The PDK used here is IHP SG13G2 with a modified .lib file: the timing, capacitance and power values were changed, while the .lef, .gds and wire RC files are unchanged. All results below are for the modified .lib, and differ from what the original PDK gives.

===== src/rtl/sensor_monitor.sv =====
// Debounced N-channel sensor monitor with latched fault, captured source vector and saturating fault counter.
// Optional input synchroniser enabled by defining SENSOR_MON_SYNC_EN.
module sensor_monitor #(
    parameter int NUM_SENSORS     = 4,
    parameter int DEBOUNCE_CYCLES = 3,
    parameter int CNT_W           = 8
) (
    input  logic                   clk,
    input  logic                   rst,
    input  logic [NUM_SENSORS-1:0] sensors,
    input  logic                   err_clear,
    output logic                   error,
    output logic [NUM_SENSORS-1:0] fault_src,
    output logic [CNT_W-1:0]       fault_count,
    output logic [NUM_SENSORS-1:0] sens_filt
);

    localparam int DB_W = (DEBOUNCE_CYCLES > 1) ? $clog2(DEBOUNCE_CYCLES) : 1;
    localparam logic [DB_W-1:0]  DB_LAST = DB_W'(DEBOUNCE_CYCLES - 1);
    localparam logic [CNT_W-1:0] CNT_MAX = {CNT_W{1'b1}};

    typedef enum logic [0:0] {
        ST_OK    = 1'b0,
        ST_FAULT = 1'b1
    } state_t;

    logic [NUM_SENSORS-1:0] sens_in_s;
    logic [NUM_SENSORS-1:0] sens_filt_r;
    logic [DB_W-1:0]        db_cnt_r [NUM_SENSORS];
    logic                   cond_s;
    state_t                 state_r;
    logic                   error_r;
    logic [NUM_SENSORS-1:0] fault_src_r;
    logic [CNT_W-1:0]       fault_count_r;

`ifdef SENSOR_MON_SYNC_EN
    logic [NUM_SENSORS-1:0] sync1_r;
    logic [NUM_SENSORS-1:0] sync2_r;

    // Two-flop synchroniser for asynchronous sensor pins
    always_ff @(posedge clk or posedge rst) begin
        if (rst) begin
            sync1_r <= '0;
            sync2_r <= '0;
        end else begin
            sync1_r <= sensors;
            sync2_r <= sync1_r;
        end
    end

    assign sens_in_s = sync2_r;
`else
    assign sens_in_s = sensors;
`endif

    // Per-channel debounce: a new level must persist DEBOUNCE_CYCLES samples
    always_ff @(posedge clk or posedge rst) begin
        if (rst) begin
            sens_filt_r <= '0;
            for (int i = 0; i < NUM_SENSORS; i++) begin
                db_cnt_r[i] <= '0;
            end
        end else begin
            for (int i = 0; i < NUM_SENSORS; i++) begin
                if (sens_in_s[i] == sens_filt_r[i]) begin
                    db_cnt_r[i] <= '0;
                end else if (db_cnt_r[i] == DB_LAST) begin
                    sens_filt_r[i] <= sens_in_s[i];
                    db_cnt_r[i]    <= '0;
                end else begin
                    db_cnt_r[i] <= db_cnt_r[i] + DB_W'(1);
                end
            end
        end
    end

    // Fault rule: channel 0 alone, or channel 1 together with any higher channel
    always_comb begin
        cond_s = sens_filt_r[0] | (sens_filt_r[1] & (|sens_filt_r[NUM_SENSORS-1:2]));
    end

    // Fault latch FSM; clear is honoured only once the fault condition is gone
    always_ff @(posedge clk or posedge rst) begin
        if (rst) begin
            state_r       <= ST_OK;
            error_r       <= 1'b0;
            fault_src_r   <= '0;
            fault_count_r <= '0;
        end else begin
            case (state_r)
                ST_OK: begin
                    if (cond_s) begin
                        state_r     <= ST_FAULT;
                        error_r     <= 1'b1;
                        fault_src_r <= sens_filt_r;
                        if (fault_count_r != CNT_MAX) begin
                            fault_count_r <= fault_count_r + CNT_W'(1);
                        end else begin
                            fault_count_r <= fault_count_r;
                        end
                    end else begin
                        state_r <= ST_OK;
                        error_r <= 1'b0;
                    end
                end
                ST_FAULT: begin
                    if (err_clear && !cond_s) begin
                        state_r <= ST_OK;
                        error_r <= 1'b0;
                    end else begin
                        state_r <= ST_FAULT;
                        error_r <= 1'b1;
                    end
                end
                default: begin
                    state_r <= ST_OK;
                    error_r <= 1'b0;
                end
            endcase
        end
    end

    assign error       = error_r;
    assign fault_src   = fault_src_r;
    assign fault_count = fault_count_r;
    assign sens_filt   = sens_filt_r;

endmodule

===== config.mk =====
export PLATFORM = ihp-sg13g2
export DESIGN_NAME = sensor_monitor
export DESIGN_NICKNAME = d
export VERILOG_FILES = /design/src/rtl/sensor_monitor.sv
export SDC_FILE = /design/constraint.sdc
export NUM_CORES = 1
export LEC_CHECK = 0
export BUFFER_PORTS_ARGS = -buffer_cell sg13g2_buf_1
export CAP_MARGIN = 0
export CORE_MARGIN = 24
export CORE_UTILIZATION = 51
export CTS_BUF_LIST = sg13g2_buf_2
export DETAILED_ROUTE_END_ITERATION = 12
export LIB_FILES = /design/modified/sg13g2_stdcell_typ_1p20V_25C.lib
export PLACE_DENSITY = 0.77
export REMOVE_ABC_BUFFERS = 1
export SYNTH_ARGS = -nofsm -noshare
export SYNTH_HDL_FRONTEND = slang
export SYNTH_SLANG_ARGS = --single-unit

===== constraint.sdc =====
create_clock -name clk -period 1.2 [get_ports clk]
set_input_delay 0.12 -clock clk [delete_from_list [all_inputs] [get_ports clk]]
set_output_delay 0.12 -clock clk [all_outputs]
set_load 0.01 [all_outputs]

===== ihp-sg13g2_excerpts/config.mk =====
# Excerpt of ihp-sg13g2/config.mk
# The design's config.mk overrides what is set with ?=.
export DONT_USE_CELLS += \
sg13g2_lgcp_1 \
sg13g2_sighold \
sg13g2_slgcp_1 \
sg13g2_dfrbp_2
export CORE_MARGIN ?= 17.5
export PLACE_DENSITY ?= 0.65
export MIN_ROUTING_LAYER    ?= Metal2
export MAX_ROUTING_LAYER    ?= Metal5

===== ihp-sg13g2_excerpts/tech.lef =====
# Excerpt of ihp-sg13g2/lef/sg13g2_tech.lef
LAYER Metal1
  TYPE ROUTING ;
  DIRECTION HORIZONTAL ;
  PITCH 0.42 ;
  WIDTH 0.16 ;
END Metal1
LAYER Metal2
  TYPE ROUTING ;
  DIRECTION VERTICAL ;
  PITCH 0.48 ;
  WIDTH 0.20 ;
END Metal2
LAYER Metal3
  TYPE ROUTING ;
  DIRECTION HORIZONTAL ;
  PITCH 0.42 ;
  WIDTH 0.20 ;
END Metal3
LAYER Metal4
  TYPE ROUTING ;
  DIRECTION VERTICAL ;
  PITCH 0.48 ;
  WIDTH 0.20 ;
END Metal4
LAYER Metal5
  TYPE ROUTING ;
  DIRECTION HORIZONTAL ;
  PITCH 0.42 ;
  WIDTH 0.20 ;
END Metal5
# Excerpt of ihp-sg13g2/lef/sg13g2_stdcell.lef
SITE CoreSite
  CLASS CORE ;
  SIZE 0.48 BY 3.78 ;
END CoreSite

===== ihp-sg13g2_excerpts/setRC.tcl =====
# Excerpt of ihp-sg13g2/setRC.tcl
# Resistance in kohm and capacitance in pF, per um of wire. Final timing uses extracted values instead.
set_layer_rc -layer Metal2 -resistance 2.53519E-03 -capacitance 1.69121E-04
set_layer_rc -layer Metal3 -resistance 1.54329E-03 -capacitance 1.82832E-04
set_layer_rc -layer Metal4 -resistance 6.31424E-04 -capacitance 1.66454E-04
set_layer_rc -layer Metal5 -resistance 6.84051E-04 -capacitance 8.57431E-05
set_wire_rc -signal -resistance 2.07259E-03 -capacitance 1.73072E-04
set_wire_rc -clock -resistance 2.48603E-03 -capacitance 1.44812E-04

===== ihp-sg13g2_excerpts/modified/cells.lib =====
/* Modified .lib (not the original IHP SG13G2 values) */
/* Excerpt of the modified library that the flow read. Cells: for some kinds of gate, the type with
   the most instances after synthesis of the first run. It also covers part of the worst setup path
   after synthesis of the first run. Delay tables are given for some arcs of that path, cut to the
   rows and columns near its slews and loads. Of an arc's conditions, only those that set its delay
   on the path are kept. The other tables are samples, cut to their first index points. Other cells,
   attributes and tables are omitted. */
/* /design/modified/sg13g2_stdcell_typ_1p20V_25C.lib (modified) */
library (sg13g2_stdcell_typ_1p20V_25C) {
  delay_model : table_lookup;
  capacitive_load_unit (1,pf);
  leakage_power_unit : "1pW";
  time_unit : "1ns";
  voltage_unit : "1V";
  input_threshold_pct_fall : 50;
  input_threshold_pct_rise : 50;
  nom_voltage : 1.2;
  output_threshold_pct_fall : 50;
  output_threshold_pct_rise : 50;
  slew_lower_threshold_pct_fall : 20;
  slew_lower_threshold_pct_rise : 20;
  slew_upper_threshold_pct_fall : 80;
  slew_upper_threshold_pct_rise : 80;
  power_lut_template (POWER_7x7ds1) {
    variable_1 : input_transition_time;
    variable_2 : total_output_net_capacitance;
  }
  lu_table_template (TIMING_DELAY_7x7ds1) {
    variable_1 : input_net_transition;
    variable_2 : total_output_net_capacitance;
  }
  power_lut_template (passive_POWER_7x1ds1) {
    variable_1 : input_transition_time;
  }
  cell (sg13g2_a21o_1) {
    area : 12.7008;
    cell_leakage_power : 61.7354;
    pin (X) {
      direction : "output";
      function : "((A1*A2)+B1)";
      timing () {
        related_pin : "A1";
        timing_sense : positive_unate;
        timing_type : combinational;
        cell_rise (TIMING_DELAY_7x7ds1) {
          index_1 ("0.0186, 0.0966, 0.174");
          index_2 ("0.001, 0.0234, 0.039");
          values ( \
            "0.0533073, 0.0999636, 0.129012", \
            "0.0769844, 0.123723, 0.152758", \
            "0.0937642, 0.141244, 0.170301" \
          );
        }
      }
    }
    pin (A1) {
      direction : "input";
      capacitance : 0.00266323;
      rise_capacitance : 0.00265578;
      fall_capacitance : 0.00267069;
    }
    pin (A2) {
      direction : "input";
      capacitance : 0.00275119;
      rise_capacitance : 0.00279436;
      fall_capacitance : 0.00270801;
    }
    pin (B1) {
      direction : "input";
      capacitance : 0.002579;
      rise_capacitance : 0.00264204;
      fall_capacitance : 0.00251596;
    }
  }
  cell (sg13g2_and4_1) {
    area : 14.5152;
    cell_leakage_power : 82.0309;
    pin (X) {
      direction : "output";
      function : "(A*B*C*D)";
      timing () {
        related_pin : "D";
        timing_sense : positive_unate;
        timing_type : combinational;
        cell_rise (TIMING_DELAY_7x7ds1) {
          index_1 ("0.0186, 0.0966");
          index_2 ("0.001, 0.0234");
          values ( \
            "0.141066, 0.22474", \
            "0.169295, 0.253356" \
          );
        }
      }
    }
    pin (A) {
      direction : "input";
      capacitance : 0.00227498;
      rise_capacitance : 0.00226214;
      fall_capacitance : 0.00228781;
    }
    pin (B) {
      direction : "input";
      capacitance : 0.00239596;
      rise_capacitance : 0.00242905;
      fall_capacitance : 0.00236286;
    }
    pin (C) {
      direction : "input";
      capacitance : 0.00239154;
      rise_capacitance : 0.00243357;
      fall_capacitance : 0.00234951;
    }
    pin (D) {
      direction : "input";
      capacitance : 0.00239918;
      rise_capacitance : 0.00245028;
      fall_capacitance : 0.00234808;
    }
  }
  cell (sg13g2_buf_8) {
    area : 23.5872;
    cell_leakage_power : 491.81;
    pin (X) {
      direction : "output";
      function : "A";
      timing () {
        related_pin : "A";
        timing_sense : positive_unate;
        timing_type : combinational;
        cell_rise (TIMING_DELAY_7x7ds1) {
          index_1 ("0.0186, 0.0966");
          index_2 ("0.001, 0.1872, 0.312");
          values ( \
            "0.0636923, 0.146731, 0.196739", \
            "0.106793, 0.191172, 0.241011" \
          );
        }
      }
    }
    pin (A) {
      direction : "input";
      capacitance : 0.00625302;
      rise_capacitance : 0.00635746;
      fall_capacitance : 0.00614859;
    }
  }
  cell (sg13g2_dfrbpq_1) {
    area : 48.9888;
    cell_leakage_power : 296.099;
    pin (Q) {
      direction : "output";
      function : "IQ";
      timing () {
        related_pin : "CLK";
        timing_sense : non_unate;
        timing_type : rising_edge;
        cell_rise (TIMING_DELAY_7x7ds1) {
          index_1 ("0.0186, 0.0966, 0.174");
          index_2 ("0.001, 0.0234");
          values ( \
            "0.112545, 0.15952", \
            "0.139596, 0.186985", \
            "0.158077, 0.20538" \
          );
        }
      }
    }
    pin (CLK) {
      direction : "input";
      capacitance : 0.00279738;
      rise_capacitance : 0.00299904;
      fall_capacitance : 0.0025621;
      internal_power () {
        rise_power (passive_POWER_7x1ds1) {
          index_1 ("0.0186, 0.0966, 0.174");
          values ( \
            "0.0132562, 0.0127926, 0.0128243" \
          );
        }
      }
    }
    pin (D) {
      direction : "input";
      capacitance : 0.00143382;
      rise_capacitance : 0.00142363;
      fall_capacitance : 0.00144402;
    }
    pin (RESET_B) {
      direction : "input";
      capacitance : 0.00513753;
      rise_capacitance : 0.00514756;
      fall_capacitance : 0.00512916;
    }
    ff (IQ,IQN) {
      clear : "RESET_B'";
      clocked_on : "CLK";
      next_state : "D";
    }
  }
  cell (sg13g2_inv_1) {
    area : 5.4432;
    cell_leakage_power : 42.2121;
    pin (Y) {
      direction : "output";
      function : "!(A)";
    }
    pin (A) {
      direction : "input";
      capacitance : 0.00232263;
      rise_capacitance : 0.00236455;
      fall_capacitance : 0.00228073;
    }
  }
  cell (sg13g2_inv_2) {
    area : 7.2576;
    pin (Y) {
      direction : "output";
      function : "!(A)";
      timing () {
        related_pin : "A";
        timing_sense : negative_unate;
        timing_type : combinational;
        cell_rise (TIMING_DELAY_7x7ds1) {
          index_1 ("0.0186, 0.0966, 0.174");
          index_2 ("0.001, 0.0468");
          values ( \
            "0.0126961, 0.0598545", \
            "0.0239011, 0.0899684", \
            "0.0293418, 0.113675" \
          );
        }
      }
    }
    pin (A) {
      direction : "input";
      capacitance : 0.00459665;
      rise_capacitance : 0.00467888;
      fall_capacitance : 0.00451441;
    }
  }
  cell (sg13g2_mux2_1) {
    area : 18.144;
    cell_leakage_power : 177.364;
    pin (X) {
      direction : "output";
      function : "(!S*A0)+(S*A1)";
      timing () {
        related_pin : "S";
        timing_sense : negative_unate;
        timing_type : combinational;
        when : "(A0 * !A1)";
        cell_fall (TIMING_DELAY_7x7ds1) {
          index_1 ("0.0186, 0.0966");
          index_2 ("0.001, 0.0234, 0.039");
          values ( \
            "0.120588, 0.178075, 0.209506", \
            "0.149633, 0.207057, 0.238594" \
          );
        }
      }
      internal_power () {
        related_pin : "S";
        rise_power (POWER_7x7ds1) {
          index_1 ("0.0186, 0.0966");
          index_2 ("0.001, 0.0234, 0.039");
          values ( \
            "0.00653527, 0.00680931, 0.00682911", \
            "0.00646951, 0.00672965, 0.00677169" \
          );
        }
      }
    }
    pin (A0) {
      direction : "input";
      capacitance : 0.00233566;
      rise_capacitance : 0.00237133;
      fall_capacitance : 0.00229999;
    }
    pin (A1) {
      direction : "input";
      capacitance : 0.00242307;
      rise_capacitance : 0.0024586;
      fall_capacitance : 0.00238755;
    }
    pin (S) {
      direction : "input";
      capacitance : 0.00424226;
      rise_capacitance : 0.00428114;
      fall_capacitance : 0.00420339;
    }
  }
  cell (sg13g2_nand2_1) {
    area : 7.2576;
    cell_leakage_power : 33.3107;
    pin (Y) {
      direction : "output";
      function : "!(A*B)";
    }
    pin (A) {
      direction : "input";
      capacitance : 0.00288593;
      rise_capacitance : 0.00292764;
      fall_capacitance : 0.00284422;
    }
    pin (B) {
      direction : "input";
      capacitance : 0.00297812;
      rise_capacitance : 0.00309603;
      fall_capacitance : 0.0028602;
    }
  }
  cell (sg13g2_nand4_1) {
    area : 10.8864;
    pin (Y) {
      direction : "output";
      function : "!(A*B*C*D)";
      timing () {
        related_pin : "A";
        timing_sense : negative_unate;
        timing_type : combinational;
        cell_fall (TIMING_DELAY_7x7ds1) {
          index_1 ("0.0186, 0.0966, 0.174");
          index_2 ("0.001, 0.0234");
          values ( \
            "0.0674278, 0.278728", \
            "0.0982749, 0.318011", \
            "0.12001, 0.357239" \
          );
        }
      }
    }
    pin (A) {
      direction : "input";
      capacitance : 0.00287103;
      rise_capacitance : 0.00290247;
      fall_capacitance : 0.00283958;
    }
    pin (B) {
      direction : "input";
      capacitance : 0.00301034;
      rise_capacitance : 0.00310698;
      fall_capacitance : 0.00291369;
    }
    pin (C) {
      direction : "input";
      capacitance : 0.00302907;
      rise_capacitance : 0.00313842;
      fall_capacitance : 0.00291972;
    }
    pin (D) {
      direction : "input";
      capacitance : 0.00299934;
      rise_capacitance : 0.00312127;
      fall_capacitance : 0.00287742;
    }
  }
  cell (sg13g2_nor3_1) {
    area : 9.072;
    cell_leakage_power : 49.4437;
    pin (Y) {
      direction : "output";
      function : "!(A+B+C)";
      timing () {
        related_pin : "A";
        timing_sense : negative_unate;
        timing_type : combinational;
        cell_rise (TIMING_DELAY_7x7ds1) {
          index_1 ("0.0186, 0.0966, 0.174");
          index_2 ("0.001, 0.0234");
          values ( \
            "0.0545043, 0.195677", \
            "0.0726614, 0.215119", \
            "0.0836884, 0.230525" \
          );
        }
      }
      internal_power () {
        related_pin : "C";
        rise_power (POWER_7x7ds1) {
          index_1 ("0.0186, 0.0966");
          index_2 ("0.001, 0.0234, 0.039");
          values ( \
            "0.00427311, 0.00474316, 0.0047339", \
            "0.00407892, 0.00443455, 0.00445624" \
          );
        }
      }
    }
    pin (A) {
      direction : "input";
      capacitance : 0.002469;
      rise_capacitance : 0.00243551;
      fall_capacitance : 0.00250249;
    }
    pin (B) {
      direction : "input";
      capacitance : 0.00247825;
      rise_capacitance : 0.00247037;
      fall_capacitance : 0.00248614;
    }
    pin (C) {
      direction : "input";
      capacitance : 0.00237698;
      rise_capacitance : 0.00244047;
      fall_capacitance : 0.0023135;
    }
  }
  cell (sg13g2_o21ai_1) {
    area : 9.072;
    cell_leakage_power : 69.652;
    pin (Y) {
      direction : "output";
      function : "!((A1+A2)*B1)";
      timing () {
        related_pin : "A1";
        timing_sense : negative_unate;
        timing_type : combinational;
        cell_rise (TIMING_DELAY_7x7ds1) {
          index_1 ("0.0186, 0.0966, 0.174");
          index_2 ("0.001, 0.0234");
          values ( \
            "0.0507995, 0.169957", \
            "0.0724647, 0.194584", \
            "0.0865518, 0.215661" \
          );
        }
      }
    }
    pin (A1) {
      direction : "input";
      capacitance : 0.00316926;
      rise_capacitance : 0.00325633;
      fall_capacitance : 0.00308218;
    }
    pin (A2) {
      direction : "input";
      capacitance : 0.00314016;
      rise_capacitance : 0.00331589;
      fall_capacitance : 0.00296444;
    }
    pin (B1) {
      direction : "input";
      capacitance : 0.00301705;
      rise_capacitance : 0.00310164;
      fall_capacitance : 0.00293246;
    }
  }
  cell (sg13g2_or2_2) {
    area : 10.8864;
    cell_leakage_power : 104.234;
    pin (X) {
      direction : "output";
      function : "(A+B)";
      timing () {
        related_pin : "A";
        timing_sense : positive_unate;
        timing_type : combinational;
        cell_rise (TIMING_DELAY_7x7ds1) {
          index_1 ("0.0186, 0.0966");
          index_2 ("0.001, 0.0468");
          values ( \
            "0.0479357, 0.0994946", \
            "0.0778478, 0.12996" \
          );
        }
      }
    }
    pin (A) {
      direction : "input";
      capacitance : 0.00228416;
      rise_capacitance : 0.00227326;
      fall_capacitance : 0.00229507;
    }
    pin (B) {
      direction : "input";
      capacitance : 0.00212378;
      rise_capacitance : 0.00217251;
      fall_capacitance : 0.00207503;
    }
  }
  cell (sg13g2_xnor2_1) {
    area : 14.5152;
    cell_leakage_power : 114.913;
    pin (Y) {
      direction : "output";
      function : "!(A^B)";
      timing () {
        related_pin : "A";
        timing_sense : non_unate;
        timing_type : combinational;
        cell_rise (TIMING_DELAY_7x7ds1) {
          index_1 ("0.0186, 0.0966, 0.174");
          index_2 ("0.001, 0.0234");
          values ( \
            "0.0500444, 0.171502", \
            "0.0753828, 0.201096", \
            "0.0911234, 0.226658" \
          );
        }
      }
    }
    pin (A) {
      direction : "input";
      capacitance : 0.00460987;
      rise_capacitance : 0.00463708;
      fall_capacitance : 0.00458265;
    }
    pin (B) {
      direction : "input";
      capacitance : 0.00417241;
      rise_capacitance : 0.00418988;
      fall_capacitance : 0.00415495;
    }
  }
}

The following results are with the modified .lib, not the original.
# The excerpt's cells in the synthesized netlist of the first run
synth_cell_usage:
  columns: ["lib_cell", "n", "total_area_um2"]
  rows:
  - ["dfrbpq_1", 25, 1224.7]
  - ["mux2_1", 10, 181.4]
  - ["nor3_1", 9, 81.6]
  - ["inv_1", 9, 49.0]
  - ["xnor2_1", 4, 58.1]
  - ["nand2_1", 4, 29.0]
  - ["a21o_1", 3, 38.1]
  - ["nand4_1", 3, 32.7]
  - ["and4_1", 2, 29.0]
  - ["o21ai_1", 2, 18.1]
  - ["buf_8", 1, 23.6]
  - ["or2_2", 1, 10.9]
  - ["inv_2", 1, 7.3]
  - ["other types (9)", 18, 181.4]
  - ["all cells", 92, 1965.0]

# Cell delays on the worst setup path before layout of the first run
# OpenSTA, ideal clock, no wires.
synth_launch:
  path_kind: "flip-flop to flip-flop"
  launch_clk_at_ns: 0.0000
synth_arcs:
  columns: ["lib_cell", "arc", "edge_in_out", "input_transition_ns", "load_pF", "arc_delay_ns", "out_arrival_ns"]
  rows:
  - ["dfrbpq_1", "CLK to Q", "rise to rise", 0.0000, 0.0164, 0.1382, 0.1382]
  - ["buf_8", "A to X", "rise to rise", 0.0548, 0.0192, 0.0919, 0.2301]
  - ["nand4_1", "A to Y", "rise to fall", 0.0283, 0.0093, 0.1499, 0.3800]
  - ["inv_2", "A to Y", "fall to rise", 0.1667, 0.0086, 0.0425, 0.4225]
  - ["and4_1", "D to X", "rise to rise", 0.0351, 0.0071, 0.1698, 0.5923]
  - ["mux2_1", "S to X", "rise to fall", 0.0554, 0.0014, 0.1354, 0.7277]
synth_capture:
  t_arrival_ns: 0.7277
  t_required_ns: 1.1133
  setup_slack_ns: 0.3856

The following results are with the modified .lib, not the original.
==> results.sh, run 1 <==
export IMPL_dp_hpwl_um=2364
export IMPL_clk_latency_ns=0.22
export IMPL_rows=15
export IMPL_synthMuxAreaShare_pct=10.25
export IMPL_yosysTopAreaCellShare_pct=62.33
export IMPL_syn2layout_area_growth_pct=11.54
export IMPL_synth_common_cells="dfrbpq_1, mux2_1, inv_1, nor3_1"
export IMPL_arrival_ns=1.00
export IMPL_synth_compound_gate_area_share_pct=5.538
export IMPL_core_um2=3511
export IMPL_final_area_um2=2192
export IMPL_finalHoldViolations=0
export IMPL_slew_limit_headroom_pct=88.66
export IMPL_yosysTopAreaCell="dfrbpq_1"
export IMPL_cp_end_kind="flip-flop"
export IMPL_drtIter0Drc=71
export IMPL_clock_path_buffers=2
export IMPL_holdWs_ns=0.07950
export IMPL_total_leakage_power_uw=0.04125
export IMPL_cp_start_kind="flip-flop"
export IMPL_vias_per_cell=5.968
export IMPL_ys_seq_elements=25
export IMPL_cp_startpoint="fault_count[2]"
export IMPL_insertedDiodeCount=0
export IMPL_cts_hold_buf=0
export IMPL_drive_gt1_share_pct=7.200
export IMPL_post_cts_repair_setup_buffers=0
export IMPL_cts_tree="done"
export IMPL_io_buffers=23
export IMPL_period_share_pct=70.65
export IMPL_synth_xor_area_share_pct=2.955
export IMPL_critPathKind="reg2reg"
export IMPL_synth_seq_area_share_pct=62.33
export IMPL_ys_flop_type="dfrbpq_1"
export IMPL_required_ns=1.35
export IMPL_num_vias=746
export IMPL_cp_max_fo=5
export IMPL_drc=0
export IMPL_drt_wl_total_um=3093
export IMPL_die_h_um=110.1
export IMPL_cts_root_buf="buf_2"
export IMPL_setup_viol=0
export IMPL_syn_inst=92
export IMPL_grt_remaining_overflow=0
export IMPL_setup_tns_ns=0
export IMPL_yosysMostFrequentCell="dfrbpq_1"
export IMPL_placed_cell_area_um2=2130
export IMPL_yosys_warnings=1
export IMPL_rr_startpoint="fault_count[2]"
export IMPL_syn_area_per_cell_um2=21.36
export IMPL_yosys_area_share_simple_pct=14.87
export IMPL_ir_drop_uv=8424
export IMPL_hold_class="in2async"
export IMPL_grt_max_degree=9
export IMPL_die_area_um2=12120
export IMPL_slew_violations=0
export IMPL_wire_per_inst_um=24.74
export IMPL_post_cts_resized=0
export IMPL_fin_nets=131
export IMPL_die_w_um=110.1
export IMPL_timing_fmax_ghz=1.180
export IMPL_grt_pass1_wl_um=5076
export IMPL_drt_pass1_iter_count=6
export IMPL_maxCapViolations=0
export IMPL_antenna_found_initial=0
export IMPL_synthesis_area_um2=1965
export IMPL_cts_buffers=5
export IMPL_cts_max_level=2
export IMPL_place_gp_congestion=0.5013
export IMPL_skew_ns=0.001661
export IMPL_grt_pass1_vias=772
export IMPL_synth_comb_area_leader="simple AND/OR/NAND/NOR gates"
export IMPL_top_level_ports=24
export IMPL_clock_sinks=25
export IMPL_taps=0
export IMPL_gr_usage_all_layers_pct=3.797
export IMPL_drv_fanout=0
export IMPL_start_util_pct=55.97
export IMPL_cts_reportedPaths_clkPinSlew_ns=0.08
export IMPL_powerDensity_nw_per_um2=1361
export IMPL_rsz0062_at_grt="false"
export IMPL_yosys_top_cells_area="dfrbpq_1, mux2_1, nor3_1, xnor2_1, inv_1"
export IMPL_worst_pin_slew_ns=0.2843
export IMPL_outcome="completed"
export IMPL_ant_nets=0
export IMPL_synthDistinctLibCells=22
export IMPL_min_period_ns=0.8477
==> worst max-delay path, stage by stage (launching register included) <==
cell	delay, ns
dfrbpq_1	0.18
nand4_1	0.23
inv_2	0.05
and4_1	0.18
mux2_1	0.14
==> state kept, by name, indices dropped and copies added (netlist names) <==
signal and cells:
fault_count 8, error 1, sens_filt 4, db_cnt_r 8
fault_src 4
==> cells by family after synthesis <==
group / Yosys count
xor gates and xnor gates: 4
buffers and inverters: 11
DFF: 25
muxes: 11
and+or+nand+nor: 31
AOI/OAI and AO/OA: 10
==> layer usage <==
metal / global-route usage [%] / wire, um / up-vias
Metal5: 0 / 0 / -
Metal4: 0 / 34 / 0
Metal3: 6.328 / 1453 / 11
Metal2: 9.168 / 1605 / 331
Metal1: - / - / 404
==> placed cells by master (no fill, tap or decap), types with 3 or more instances in the layout <==
master	synthesis	layout
a21o_1	3	3
a21oi_1	3	3
buf_1	0	26
buf_2	0	5
dfrbpq_1	25	25
inv_1	9	12
mux2_1	10	10
nand2_1	4	4
nand3_1	3	3
nand4_1	3	3
nor2b_1	4	4
nor3_1	9	9
xnor2_1	4	4
==> final timing paths <==
| kind | to | slack [ns] | depth (start not counted) |
|---|---|---|---|
| worst min-delay path | db_cnt_r[5] | 0.08 | 2 |
| worst min register to register | db_cnt_r[3] | 0.19 | 1 |
| worst max-delay path | fault_count[6] | 0.35 | 4 |
| max in group asynchronous | fault_count[5] | 0.78 | 3 |
| min in group clk | sens_filt[0] | 0.08 | 2 |
| worst max register to register | fault_count[6] | 0.35 | 4 |
==> stage by stage <==
step | worst slack (ns) | instances | util, % | total power [uW]
2_1_floorplan | 0.4218 | 91 | - | 2474
3_3_place_gp | 0.4078 | 117 | 60.67 | 2704
3_5_place_dp | 0.3615 | 117 | 60.67 | 2743
4_1_cts | 0.3447 | 125 | 62.43 | 3009
5_1_grt | 0.2489 | 125 | 62.43 | 3142
6_report | 0.3523 | 125 | 62.43 | 2982
==> power breakdown <==
| part | internal [uW] | switching, uW |
|---|---|---|
| logic | 323 | 291 |
| registers | 1900 | 182 |
| clock network | 113 | 168 |
==> layout make-up <==
class,instances,area (um^2)
Timing Repair Buffer,26,188.7
Multi-Input combinational cell,56,660.4
Clock inverter,3,16.33
Sequential cell,25,1225
Inverter,10,56.25
Fill cell,177,1319
Clock buffer,5,45.36
No activity file was read; power rests on OpenSTA's default activity.
==> run 2, diff against run 1 <==
Clock period 1.2 ns to 0.8 ns, I/O delays scaled along.
The following results are with the modified .lib, not the original.
==> run 2 against run 1 <==
Against the previous run:
- clock skew grew 0.0041 ns
- count of clock-buffer cells in the layout did not move
- critical path depth is the same
- sequential share of layout area shrank 2.4 points
- total power increased by 53%
- sequential power rose by 47%
- hold slack got worse by 0.032 ns
- maximum frequency rose by 9.3%
- non-clock buffer count up 11
- utilization increased by 2.9 points
- final cell count grew 8.8%
- design area up 4.7%
==> results.sh, run 2 (synthesis gave the netlist of run 1 again) <==
export IMPL_gr_usage_all_layers_pct=3.814
export IMPL_die_area_um2=12120
export IMPL_cp_end_kind="flip-flop"
export IMPL_syn2layout_area_growth_pct=16.81
export IMPL_antenna_found_initial=0
export IMPL_fill_cells=185
export IMPL_taps=0
export IMPL_drive_gt1_share_pct=13.24
export IMPL_multiInputGateArea_um2=671.3
export IMPL_fin_nets=142
export IMPL_placed_cell_area_um2=2192
export IMPL_outcome="completed"
export IMPL_num_vias=793
export IMPL_maxCapViolations=0
export IMPL_timing_fmax_ghz=1.290
export IMPL_wl_metal3_um=1470
export IMPL_stdcell_count=136
export IMPL_dp_slack_ns=0.01474
export IMPL_dp_hpwl_um=2463
export IMPL_clk_latency_ns=0.22
export IMPL_cts_tree="done"
export IMPL_setup_viol=0
export IMPL_cts_hold_buf=0
export IMPL_total_leakage_power_uw=0.03928
export IMPL_top_level_ports=24
export IMPL_rows=15
export IMPL_period_share_pct=96.92
export IMPL_finalHoldViolations=0
export IMPL_setup_ws_ns=0.02463
export IMPL_skew_ns=0.005755
export IMPL_drtIter0Drc=46
export IMPL_rr_startpoint="sens_filt[3]"
export IMPL_final_common_cell="buf_1"
export IMPL_grt_pass1_wl_um=5119
export IMPL_core_um2=3511
export IMPL_slew_limit_headroom_pct=93.30
export IMPL_drt_wl_total_um=3183
export IMPL_final_area_um2=2295
export IMPL_seq_area_um2=1228
export IMPL_clock_sinks=25
export IMPL_clock_path_buffers=2
export IMPL_min_period_ns=0.7754
export IMPL_drv_fanout=0
export IMPL_rsz0062_at_grt="true"
export IMPL_critPathKind="reg2reg"
export IMPL_metal4_length_um=49
export IMPL_crit_chain="o21ai_1 > a21oi_2 > and4_1 > mux2_1"
export IMPL_cts_reportedPaths_clkPinSlew_ns=0.08
export IMPL_cp_startpoint="sens_filt[3]"
export IMPL_ant_nets=0
export IMPL_ir_drop_uv=18420
export IMPL_start_util_pct=55.97
export IMPL_cp_max_fo=7
export IMPL_die_w_um=110.1
export IMPL_io_buffers=23
export IMPL_wire_per_inst_um=23.40
export IMPL_hold_class="in2reg"
export IMPL_dp_cells=125
export IMPL_layout_common_cells="buf_1, dfrbpq_1, inv_1"
export IMPL_cpPeakStageDelay_ns=0.20
export IMPL_powerDensity_nw_per_um2=1991
export IMPL_worst_pin_slew_ns=0.1680
export IMPL_reg2reg_slack_ns=0.02
export IMPL_grt_pass1_vias=814
export IMPL_insertedDiodeCount=0
export IMPL_cts_root_buf="buf_2"
export IMPL_vias_per_cell=5.831
export IMPL_reg2reg_to="fault_count[6]"
export IMPL_required_ns=0.94
export IMPL_critPathCapture="fault_count[6]"
export IMPL_drc=0
export IMPL_drt_pass1_iter_count=4
export IMPL_cts_max_level=2
export IMPL_cpMaxStageDelayCell="and4_1"
export IMPL_arrival_ns=0.92
export IMPL_rr_worst_depth=4
export IMPL_wirelength_metal2_um=1663
export IMPL_slew_violations=0
export IMPL_die_h_um=110.1
export IMPL_grt_remaining_overflow=0
export IMPL_cts_buffers=5
export IMPL_place_gp_congestion=0.5033
export IMPL_grt_max_degree=9
export IMPL_cp_start_kind="flip-flop"
-- run 2: cell count changes in the layout (fill, tap and decap cells not counted), sizes merged --
cell and delta:
buf +11
-- run 2: worst min path at each step --
stage	startpoint	endpoint	slack, ns	cells past startpoint
after global placement	db_cnt_r[1]	db_cnt_r[0]	0.17	1
after detailed placement	db_cnt_r[4]	db_cnt_r[4]	0.18	1
final	sensors[3]	sens_filt[3]	0.05	2
after floorplan	db_cnt_r[1]	db_cnt_r[1]	0.17	1
after global routing	sensors[3]	sens_filt[3]	0.02	2
after CTS	sensors[3]	sens_filt[3]	0.04	2
-- run 2: through the flow --
step                      power (uW)  setup TNS [ns]  hold slack, ns  util (%)
after global routing            4808        -0.06528         0.02315     65.37
final                           4570               0         0.04724     65.37
after global placement          4123               0          0.1725     62.43
after CTS                       4559               0         0.04137     64.19
after detailed placement        4176               0          0.1766     62.43
after floorplan                 3711               0          0.1673         -
-- run 2: what timing repair did --
| action | in CTS | in global routing |
|---|---|---|
| resized for setup | 0 | 7 |
| setup endpoints to repair | 1 | 7 |
| pin swaps | 1 | 7 |
| cloned | 0 | 0 |
| setup buffers | 0 | 3 |
-- run 2: per-layer routing --
layer / vias up / share of wire [%] / track usage (%)
Metal1: 425 / - / -
Metal2: 355 / 52 / 9.091
Metal3: 13 / 46 / 6.446
Metal4: 0 / 1.5 / 0
Metal5: - / 0 / 0
-- run 2: area by class of cell --
cell class,instances,area share (%)
clock buffers,5,1.976
clock inverters,3,0.7115
inverters,10,2.451
multi-input cells,56,29.25
flip-flops and latches,25,53.52
repair buffers,37,12.09
-- run 2: worst max-delay path: cells and delay by family (launching register included) --
family	cells	cell delay [ns]
AND/OR/NAND/NOR	1	0.20
AO/OA/AOI/OAI	2	0.19
flip-flops	1	0.16
multiplexers	1	0.15
-- run 2: where the power goes --
| part | total (uW) | internal, uW | switching (uW) |
|---|---|---|---|
| sequential | 3070 | 2870 | 206 |
| clock | 416 | 170 | 246 |
| combinational | 1080 | 567 | 514 |
